$ cat config.mk
export PLATFORM = asap7
export DESIGN_NAME = handshake_source
export DESIGN_NICKNAME = d
export VERILOG_FILES = /design/src/rtl/handshake_source.sv
export SDC_FILE = /design/constraint.sdc
export NUM_CORES = 1
export LEC_CHECK = 0
export BUFFER_PORTS_ARGS = -buffer_cell BUFx2_ASAP7_75t_R
export CORE_MARGIN = 2
export CORE_UTILIZATION = 50
export CORNER = BC
export CTS_CLUSTER_DIAMETER = 40
export DETAILED_ROUTE_END_ITERATION = 6
export HOLD_SLACK_MARGIN = 3.0
export PLACE_DENSITY = 0.72
export SLEW_MARGIN = 20
export SYNTH_ARGS = -nofsm -noshare
export SYNTH_HDL_FRONTEND = slang
export SYNTH_SLANG_ARGS = --single-unit
$ cat constraint.sdc
# times in ps, capacitances in fF
create_clock -name clock -period 793 [get_ports clock]
set_clock_uncertainty 20 [all_clocks]
set_input_delay 79.3 -clock clock [delete_from_list [all_inputs] [get_ports clock]]
set_output_delay 79.3 -clock clock [all_outputs]
set_load 2 [all_outputs]
$ cat src/rtl/handshake_source.sv
// Burst transmitter on the producer side of a valid/ready stream: emits an
// arithmetic sequence of beats with an optional idle gap, honouring backpressure.
module handshake_source #(
    parameter int VALUE_BITS = 8,
    parameter int COUNT_BITS = 8,
    parameter int GAP_BITS   = 4
) (
    input  logic                  clock,
    input  logic                  reset,
    input  logic                  i_start,
    input  logic [VALUE_BITS-1:0] i_base,
    input  logic [VALUE_BITS-1:0] i_step,
    input  logic [COUNT_BITS-1:0] i_count,
    input  logic [GAP_BITS-1:0]   i_gap,
    output logic                  o_busy,
    output logic                  o_done,
    output logic [COUNT_BITS-1:0] o_sent,
    output logic [VALUE_BITS-1:0] o_value,
    output logic                  o_valid,
    input  logic                  i_ready
);

    typedef enum logic [1:0] {
        ST_IDLE = 2'd0,
        ST_SEND = 2'd1,
        ST_GAP  = 2'd2,
        ST_DONE = 2'd3
    } state_t;

    state_t                  state_r, state_s;
    logic [VALUE_BITS-1:0]   value_r, value_s;
    logic [VALUE_BITS-1:0]   step_r, step_s;
    logic [COUNT_BITS-1:0]   count_r, count_s;
    logic [COUNT_BITS-1:0]   sent_r, sent_s;
    logic [GAP_BITS-1:0]     gap_r, gap_s;
    logic [GAP_BITS-1:0]     gap_cnt_r, gap_cnt_s;
    logic                    valid_r, valid_s;
    logic                    busy_r, busy_s;
    logic                    done_r, done_s;
    logic                    xfer_s;
    logic                    last_s;

    // Next-state and next-output logic for the burst FSM
    always_comb begin
        state_s   = state_r;
        value_s   = value_r;
        step_s    = step_r;
        count_s   = count_r;
        sent_s    = sent_r;
        gap_s     = gap_r;
        gap_cnt_s = gap_cnt_r;
        valid_s   = valid_r;
        busy_s    = busy_r;
        done_s    = 1'b0;
        xfer_s    = valid_r & i_ready;
        last_s    = ((sent_r + COUNT_BITS'(1)) == count_r);

        case (state_r)
            ST_IDLE: begin
                if (i_start) begin
                    step_s  = i_step;
                    count_s = i_count;
                    gap_s   = i_gap;
                    sent_s  = '0;
                    busy_s  = 1'b1;
                    if (i_count != '0) begin
                        value_s = i_base;
                        valid_s = 1'b1;
                        state_s = ST_SEND;
                    end else begin
                        done_s  = 1'b1;
                        state_s = ST_DONE;
                    end
                end else begin
                    busy_s  = 1'b0;
                    valid_s = 1'b0;
                end
            end
            ST_SEND: begin
                if (xfer_s) begin
                    sent_s = sent_r + COUNT_BITS'(1);
                    if (last_s) begin
                        valid_s = 1'b0;
                        done_s  = 1'b1;
                        state_s = ST_DONE;
                    end else begin
                        value_s = value_r + step_r;
                        if (gap_r == '0) begin
                            valid_s = 1'b1;
                        end else begin
                            valid_s   = 1'b0;
                            gap_cnt_s = gap_r;
                            state_s   = ST_GAP;
                        end
                    end
                end else begin
                    valid_s = 1'b1;
                end
            end
            ST_GAP: begin
                // Valid rises on the edge that ends the last idle cycle
                if (gap_cnt_r <= GAP_BITS'(1)) begin
                    valid_s = 1'b1;
                    state_s = ST_SEND;
                end else begin
                    gap_cnt_s = gap_cnt_r - GAP_BITS'(1);
                end
            end
            ST_DONE: begin
                busy_s  = 1'b0;
                valid_s = 1'b0;
                state_s = ST_IDLE;
            end
            default: begin
                valid_s = 1'b0;
                busy_s  = 1'b0;
                state_s = ST_IDLE;
            end
        endcase
    end

    // State and output registers with synchronous reset
    always_ff @(posedge clock) begin
        if (reset) begin
            state_r   <= ST_IDLE;
            value_r   <= '0;
            step_r    <= '0;
            count_r   <= '0;
            sent_r    <= '0;
            gap_r     <= '0;
            gap_cnt_r <= '0;
            valid_r   <= 1'b0;
            busy_r    <= 1'b0;
            done_r    <= 1'b0;
        end else begin
            state_r   <= state_s;
            value_r   <= value_s;
            step_r    <= step_s;
            count_r   <= count_s;
            sent_r    <= sent_s;
            gap_r     <= gap_s;
            gap_cnt_r <= gap_cnt_s;
            valid_r   <= valid_s;
            busy_r    <= busy_s;
            done_r    <= done_s;
        end
    end

    assign o_value = value_r;
    assign o_valid = valid_r;
    assign o_busy  = busy_r;
    assign o_done  = done_r;
    assign o_sent  = sent_r;

endmodule

Yosys cells after proc, flatten, opt, wreduce, memory -nomap -nowiden

Index checks and enable logic that the tools add are counted.

Flip-flop bits (word level): 45
Output and inout port bits: 19

$add $sub $neg: 3
$lt $le $gt $ge: 1
Equality and inequality tests: 13
Multiplexer cells: 34
Bitwise operators: 1
Reductions and logical operators: 12

Operators by type and width:

| cell                                                                             | count |
|---|---|
| 8-bit two-way mux                                                                | 6 |
| 8-bit one-hot mux with 2 select lines                                            | 2 |
| 4-bit two-way mux                                                                | 4 |
| 2-bit != test, second input constant                                             | 7 |
| 2-bit two-way mux                                                                | 6 |
| 1-bit two-way mux                                                                | 11 |
| 5-bit AND reduction                                                              | 2 |
| 8-bit by 1-bit adder with 8-bit output, second input constant                    | 1 |
| 8-bit adder                                                                      | 1 |
| 8-bit equality test                                                              | 1 |
| 2-bit one-hot mux with 4 select lines                                            | 1 |
| 4-bit one-hot mux with 2 select lines                                            | 1 |
| 8-bit nonzero test                                                               | 1 |
| 3-bit != test, second input constant                                             | 2 |
| 2-bit nonzero test                                                               | 3 |
| 2-bit equality test, second input constant                                       | 2 |
| 4-bit by 1-bit less-or-equal comparator with 1-bit output, second input constant | 1 |
| 4-bit logical NOT                                                                | 1 |
| 1-bit one-hot mux with 2 select lines                                            | 2 |
| 1-bit one-hot mux with 4 select lines                                            | 1 |
| 2-bit AND reduction                                                              | 2 |
| 4-bit AND reduction                                                              | 1 |
| 4-bit by 1-bit subtractor with 4-bit output, second input constant               | 1 |
| 3-bit AND reduction                                                              | 1 |
| 3 further kinds                                                                  | 3 |

Logic depth before layout (Yosys ltp)

Gate-level depths: netlist of the first run.

Word-level depth: 5
Depth in mapped cells: 12

Worst setup path before layout of the first run

OpenSTA, ideal clock, no wires.

Path kind: register to register
Start: register value_r[1] (netlist: o_value[1])
End: register value_r[4] (netlist: o_value[4])
Setup time: 15.2 ps
Arrival time: 248.2 ps
Data required time: 757.8 ps
Slack: 509.6 ps
Cell stages (with the launch flop): 13
Path buffers: 0
Clock period less this slack: 283.4 ps
Path through: DFFHQNx1 -> INVx1 -> FAx1 -> INVx1 -> FAx1 -> INVx1 -> FAx1 -> XNOR2x2 -> XNOR2x2 -> AND2x2 -> AO21x1 -> AND4x2 -> AO21x1

Longest elaborated chain between the ends: 4

RTL lines:

| what                                  | RTL line | source |
|---|---|---|
| start: declaration                    | 31       | `logic [VALUE_BITS-1:0] value_r, value_s;` |
| start signal: assignment              | 137      | `value_r <= value_s;` |
| 8-bit adder                           | 87       | `value_s = value_r + step_r;` |
| 8-bit two-way mux                     | 82       | `if (last_s) begin` |
| 8-bit two-way mux                     | 80       | `if (xfer_s) begin` |
| 8-bit one-hot mux with 2 select lines | 58       | `case (state_r)` |

No other way between the ends. The select of a mux whose other input is x is not followed.
A chain may end at the register's enable or synchronous reset.

Worst setup path in the final report of the first run

Start: register state_r[0]
End: register value_r[0] (netlist: o_value[0])

Longest elaborated chain between the ends: 3
Elaborated cells between the ends (all ways): 9

RTL lines:

| what                                                                                       | RTL line | source |
|---|---|---|
| start: declaration                                                                         | 30       | `state_t state_r, state_s;` |
| start signal: assignment                                                                   | 136      | `state_r <= state_s;` |
| 2-bit by 1-bit equality test with 1-bit output / 2-bit logical NOT (equally long branches) | 58       |  |
| 2-bit != test (no line) / 2-bit nonzero test (equally long branches)                       | n/a      |  |
| 5-bit AND reduction (no line)                                                              | n/a      |  |

Parallel ways exist; a longest one is shown, timed or not.

==> results of run 1 <==
## cell families (layout without fill, tap and decap cells)
| family | after synthesis | after routing |
|---|---|---|
| AND/OR/NAND/NOR | 111 | 111 |
| adder cells (fa/ha/maj) | 6 | 6 |
| buffers and inverters | 57 | 97 |
| XOR/XNOR | 17 | 17 |
| AO/OA/AOI/OAI | 99 | 99 |
| flip-flops | 45 | 45 |
## metal layers
metal | vias up | share of wire, % | global-route usage [%]
M3 | 172 | 45 | 11.1
M6 | 0 | 0 | 0
M4 | 38 | 9.5 | 2.66
M2 | 1645 | 41 | 13.3
M5 | 2 | 4.2 | 1.88
M7 | - | 0 | 0
M1 | 1239 | - | -
## final cells by class
type	instances	area [um2]	share of cell area, %
inverters	39	1.74	3.73
well taps	66	1.92	4.14
repair buffers	50	3.65	7.84
multi-input cells	233	25.5	54.7
clock buffers	7	0.554	1.19
clock inverters	1	0.0729	0.157
flip-flops and latches	45	13.1	28.2
## through the flow
stage | hold slack, ps | utilization (%) | instance area [um2] | cells | total power, mW
floorplan | 19.1 | - | 42.2 | 335 | 0.343
global placement | 20.7 | 56.4 | 45.9 | 433 | 0.368
detailed placement | 20.0 | 56.4 | 45.9 | 433 | 0.369
CTS | 22.3 | 57.2 | 46.5 | 441 | 0.409
global route | 24.1 | 57.2 | 46.5 | 441 | 0.423
finish | 22.5 | 57.2 | 46.5 | 441 | 0.409
## layout by cell type (no fill, tap or decap), types with 6 or more instances in the layout
cell / count
BUFx2: 56
DFFHQNx1: 45
INVx1: 37
NAND2x1: 34
AO21x1: 26
OA211x2: 25
AND3x1: 17
OA21x2: 13
AOI21x1: 12
OR3x1: 11
NOR2x1: 10
AND2x2: 10
XNOR2x2: 10
XOR2x2: 6
## sequential cells by signal (all words and copies together), names as in the netlist
register   flops
count_r        8
gap_cnt_r      4
gap_r          4
o_busy         1
o_done         1
o_sent         8
o_valid        1
o_value        8
state_r        2
step_r         8
## path summary, 6_finish.rpt
path | startpoint | endpoint | slack, ps | cells past startpoint
min reg2reg | o_value[2]$_SDFFE_PP0P_ | o_value[2]$_SDFFE_PP0P_ | 23 | 1
max reg2reg | state_r[0]$_SDFFE_PP0P_ | o_value[0]$_SDFFE_PP0P_ | 476 | 6
max | state_r[0]$_SDFFE_PP0P_ | o_value[0]$_SDFFE_PP0P_ | 476 | 6
min | o_value[2]$_SDFFE_PP0P_ | o_value[2]$_SDFFE_PP0P_ | 23 | 1
## power breakdown
| group | switching (mW) | internal, mW |
|---|---|---|
| Clock | 0.0290 | 0.0140 |
| Combinational | 0.106 | 0.108 |
| Sequential | 0.0273 | 0.124 |
| Total | 0.162 | 0.246 |
==> results.txt, run 1 <==
status = finished, final reports clean
maxcap violations = 0
final RePlAce weighted congestion = 0.560
Iter 0 DRT Violations = 131
GRT Total Usage = 5.93%
CP peak stage delay = 75 ps
adder-cell share of the synthesized area = 2.39%
worst hold path type = reg2reg
Worst EP required = 802 ps
setup total negative slack = 0 ps
Port Buf Inserts = 50
DPL Wire Length = 644 um
CP Class = reg2reg
routed wl M3 = 393 um
CP Max Fanout = 17
top post-synthesis cells by count = DFFHQNx1 (45), INVx1 (37), NAND2x1 (34)
Yosys top cell area share = 31.1%
Crit path arrival time = 327 ps
Mapped Area = 42.2 um2
Compound-Gate Fraction of Synth Area = 26.8%
antenna fix cells = 0
crit path buf inv count = 1
critical path's slowest cell = OR5x1
RSZ-0062 raised after global routing = no
Setup Buffers After CTS = 0
clock tree buffer depth = 2
PostCTS Resize Cnt = 0
Nets = 409
CTS tree = done
synthesis warning total = 1
CP delay by family, top = simple AND/OR/NAND/NOR gates
Die ar. = 174 um2
Synthesized Nets = 370
Slew headroom = 41.7%
Clock Latency Late Sink = 42 ps
Primary FF master, synth = DFFHQNx1
top-count cell post-synth = DFFHQNx1
period utilization = 40.0%
placeable core area = 81.3 um2
Leak Pwr = 29.3 nW
synthesized flop and latch total = 45
Area Growth Syn to Fin = 10.3%
Die Span X = 13.2 um
crit path time final = 317 ps
Via density = 7.02
DP Worst Slack = 485 ps
Area contributors post-synth = DFFHQNx1 (31%), NAND2x1 (7.1%), OA211x2 (6.9%)
largest net degree at the start of global routing = 36
Final ANT Viol Nets = 0
maximum clock frequency = 3150 MHz
overall routed net length = 866 um
VDD IR max = 0.00187 V
Ports = 51
Vias = 3096
gr ovfl total = 0
Synth cell types = 46
largest family of logic cells by synthesized area = compound AO/OA/AOI/OAI gates
Rows = 33
vias in the first global route = 2874
Final setup viols = 0
M4 routed WL = 82 um
Clock transition at path regs = 32 ps
cell count after synthesis = 335
DRC violation count after routing = 0
fraction of registers with async set/reset = 0%
# fillers = 447
First-pass DRT Iterations = 4
clock sink count = 45
area share of xor/xnor cells in the synthesized design = 6.50%
M2 wire length = 353 um
share of cells above drive strength 1 = 40.0%
syn_area_per_cell = 0.126 um2
crit-path cells = INVx1, AND2x2, NAND2x1, OR5x1, OA211x2, OAI22x1
drt wl/cell = 1.96 um
final worst slack = 476 ps
post-synthesis sequential area ratio = 31.1%
final hold violations = 0
Startpoint Class = register
TritonCTS buffer count = 5
Initial Utilization = 51.9%
post-synth top area cell = DFFHQNx1
Final Max Tran Viols = 0
CTS Hold Bufs = 0
Worst-Margin Slew = 187 ps
# H-tree levels = 2
Critical Path Sink Type = register
post-synthesis simple-gate area fraction = 24.7%
first-pass GRT wire length = 1390 um
die height = 13.2 um
Power Density = 8780 nW/um2
Root Buffer = BUFx2
Power figures use the tool's default switching activity.
==> run 2: changes to the inputs <==
--- a/config.mk
+++ b/config.mk
@@ -5,6 +5,7 @@
 export SDC_FILE = /design/constraint.sdc
 export NUM_CORES = 1
 export LEC_CHECK = 0
+export ABC_AREA = 1
 export BUFFER_PORTS_ARGS = -buffer_cell BUFx2_ASAP7_75t_R
 export CORE_MARGIN = 2
 export CORE_UTILIZATION = 50
@@ -12,7 +13,7 @@
 export CTS_CLUSTER_DIAMETER = 40
 export DETAILED_ROUTE_END_ITERATION = 6
 export HOLD_SLACK_MARGIN = 3.0
-export PLACE_DENSITY = 0.72
+export PLACE_DENSITY = 0.74
 export SLEW_MARGIN = 20
 export SYNTH_ARGS = -nofsm -noshare
 export SYNTH_HDL_FRONTEND = slang
==> constraint.sdc (replaced) <==
# times in ps, capacitances in fF
create_clock -name clock -period 265 [get_ports clock]
set_clock_uncertainty 20 [all_clocks]
set_input_delay 26.5 -clock clock [delete_from_list [all_inputs] [get_ports clock]]
set_output_delay 26.5 -clock clock [all_outputs]
set_load 2 [all_outputs]
==> run 2 against run 1 <==
  * The run now ends with negative setup slack unresolved
  * Fmax is 18% higher
  * Combinational power grew to 3.9 times the previous value
  * Sequential cell count stayed put
  * Critical endpoint is now o_value[6]$_SDFFE_PP0P_
  * Critical path depth is 7 higher
  * Sequential power grew to 2.8 times the previous value
  * Global-route usage is 0.52 points higher
  * Count of clock-buffer cells in the layout is 1 higher
  * Synthesized cell count is 10% higher
  * Final cell count is 29% higher
  * Critical path type unchanged
  * Register-to-register slack worse by 480 ps
==> results.txt, run 2 <==
Top Metal Used = M5
period utilization = 102% (+62 points)
largest net degree at the start of global routing = 32 (-11%)
antenna fix cells = 0 (unchanged)
final RePlAce weighted congestion = 0.561 (+0.20%)
DP Worst Slack = 0.0896 ps (-485 ps)
routed wl M3 = 477 um (+21%)
failing checks = negative setup slack
die height = 13.5 um (+2.3%)
Yosys top cell area share = 29.2% (-1.9 points)
maxcap violations = 0 (unchanged)
overall routed net length = 954 um (+10%)
Final ANT Viol Nets = 0 (unchanged)
Power Density = 24400 nW/um2 (+180%)
M2 wire length = 347 um (-1.7%)
post-synthesis sequential area ratio = 29.2% (-1.9 points)
Root Buffer = BUFx2
Die Span X = 13.5 um (+2.3%)
Area Growth Syn to Fin = 26.5%
critical path's slowest cell = DFFHQNx1
maximum clock frequency = 3710 MHz (+18%)
DPL Wire Length = 702 um (+9.1%)
syn_area_per_cell = 0.122 um2 (-3.4%)
CP Class = reg2reg
Die ar. = 182 um2 (+4.6%)
Clock transition at path regs = 30 ps (-2 ps)
FF-to-FF End = o_value[6]$_SDFFE_PP0P_
top-count cell post-synth = INVx1
register area = 13.1 um2 (unchanged)
post-synth top area cell = DFFHQNx1
worst setup path startpoint = o_value[0]$_SDFFE_PP0P_
Mapped Area = 45.0 um2 (+6.6%)
Clock Latency Late Sink = 41 ps (about the same)
cell count after synthesis = 370 (+10%)
Final Max Tran Viols = 0 (unchanged)
Via density = 6.26 (-11%)
CP peak stage delay = 44 ps (-31 ps)
Leak Pwr = 36.3 nW (+24%)
Worst Reg-to-Reg Cells = 13 (+7)
DRC violation count after routing = 0 (unchanged)
drt wl/cell = 1.67 um (-15%)
top post-synthesis cells by count = INVx1 (54), DFFHQNx1 (45), NAND2x1 (44)
Iter 0 DRT Violations = 31 (-76%)
worst hold path depth = 4 (+3)
# H-tree levels = 2 (unchanged)
Initial Utilization = 52.1% (+0.28 points)
synthesis warning total = 1 (unchanged)
Power Total = 1.39 mW (+240%)
synthesized flop and latch total = 45 (unchanged)
Worst EP required = 276 ps (-527 ps)
Primary FF master, synth = DFFHQNx1
final hold violations = 0 (unchanged)
Nets = 536 (+31%)
placeable core area = 86.3 um2 (+6.1%)
clock tree buffer depth = 2 (unchanged)
Worst-Margin Slew = 67.5 ps (-119 ps)
status = complete, but fails checks
vias in the first global route = 3456 (+20%)
Final setup viols = 6 (+6)
gr ovfl total = 0 (unchanged)
TritonCTS buffer count = 5 (unchanged)
worst hold path type = in2reg
setup total negative slack = -9.65 ps (-9.65 ps)
Worst Setup EP = o_value[6]$_SDFFE_PP0P_
Rows = 34 (+3.0%)
VDD IR max = 0.00573 V (+210%)
Slew headroom = 78.9% (+37 points)
Vias = 3569 (+15%)
clock sink count = 45 (unchanged)
most frequent cells in the layout = BUFx2 (120), INVx1 (52), DFFHQNx1 (45)
Crit path arrival time = 280 ps (-47 ps)
crit path time final = 269 ps (-47.9 ps)
CP Max Fanout = 2 (-15)
crit-path cells = NOR2x1, FAx1, INVx1, FAx1, INVx1, FAx1, INVx1, AO21x1, OA21x2, XOR2x2, AO21x1, NAND2x1, AOI21x1
final worst slack = -4.26 ps (-480 ps)
RSZ-0062 raised after global routing = yes
Ports = 51 (unchanged)
fraction of registers with async set/reset = 0% (unchanged)
Area contributors post-synth = DFFHQNx1 (29%), NAND2x1 (8.6%), OAI21x1 (7.5%)
R2R Setup Slk = -4 ps (-480 ps)
# fillers = 463 (+3.6%)
share of cells above drive strength 1 = 47.2% (+7.2 points)
leading cell type in the layout, fill and taps excluded = BUFx2
Critical Path Sink Type = register
first-pass GRT wire length = 1550 um (+11%)
GRT Total Usage = 6.45% (+0.52 points)
Startpoint Class = register
hold_ws = 4.35 ps (-18.2 ps)
Port Buf Inserts = 50 (unchanged)
First-pass DRT Iterations = 3 (-1)
Synth cell types = 33 (-28%)
FF-to-FF Start = o_value[0]$_SDFFE_PP0P_
M4 routed WL = 83 um (+1.2%)
Synthesized Nets = 405 (+9.5%)
Multi-input gate area = 28.1 um2 (+10%)
CTS tree = done
[run 2: cell type report]
cell class	count	share of cell area, %
clock buffer	8	1.03
inverter	58	4.67
multi-input combinational	253	49.4
sequential	45	23.1
tap	68	3.49
timing repair buffer	138	18.4
[run 2: worst max-delay path, delay by kind of cell (launching register included)]
family,cells,cell delay [ps]
adder cells (fa/ha/maj),3,56
AO/OA/AOI/OAI,4,52
flip-flops,1,44
buffers and inverters,3,41
XOR/XNOR,1,23
AND/OR/NAND/NOR,2,21
[run 2: kinds of logic after synthesis]
family | count (synthesis) | share of synthesized area, %
AOI/OAI and AO/OA | 116 | 28.3
xor gates and xnor gates | 19 | 6.81
adders and majority gates | 3 | 1.36
buffers and inverters | 72 | 8.50
DFF | 45 | 29.2
and+or+nand+nor | 115 | 25.8
[run 2: metrics by stage]
step | cell area (um2) | cells | utilization, %
floorplan | 45.0 | 370 | -
global placement | 51.2 | 494 | 59.3
detailed placement | 51.2 | 494 | 59.3
CTS | 55.8 | 558 | 64.7
global route | 56.9 | 570 | 65.9
finish | 56.9 | 570 | 65.9
[run 2: power breakdown]
group          switching (mW)  total (mW)  internal, mW  leakage, nW
combinational           0.454       0.832         0.379         28.7
sequential             0.0555       0.430         0.375         7.30
clock                  0.0841       0.124        0.0400        0.348
[run 2: how the worst min path moves through the flow]
| stage | start | endpoint | slack [ps] |
|---|---|---|---|
| 2_1_floorplan | i_gap[0] | gap_r[0]$_SDFFE_PP0P_ | 12 |
| 3_3_place_gp | i_step[2] | step_r[2]$_SDFFE_PP0P_ | 24 |
| 3_5_place_dp | i_step[2] | step_r[2]$_SDFFE_PP0P_ | 24 |
| 4_1_cts | i_count[5] | count_r[5]$_SDFFE_PP0P_ | 3 |
| 5_1_grt | i_count[1] | count_r[1]$_SDFFE_PP0P_ | 3 |
| 6_report | i_count[1] | count_r[1]$_SDFFE_PP0P_ | 4 |
[run 2: what timing repair did]
| action | CTS | global route |
|---|---|---|
| hold endpoints to repair | 35 | 6 |
| hold buffers | 56 | 6 |
| pin swaps | 1 | 9 |
| endpoints found under the setup margin | 2 | 13 |
| setup buffers | 0 | 6 |
| resized for setup | 0 | 2 |
[run 2: routing by layer]
metal | vias to the layer above | global-route usage (%)
M7 | - | 0
M6 | 0 | 0
M5 | 0 | 1.95
M4 | 41 | 2.49
M3 | 169 | 13.8
M2 | 1903 | 13.0
M1 | 1456 | -
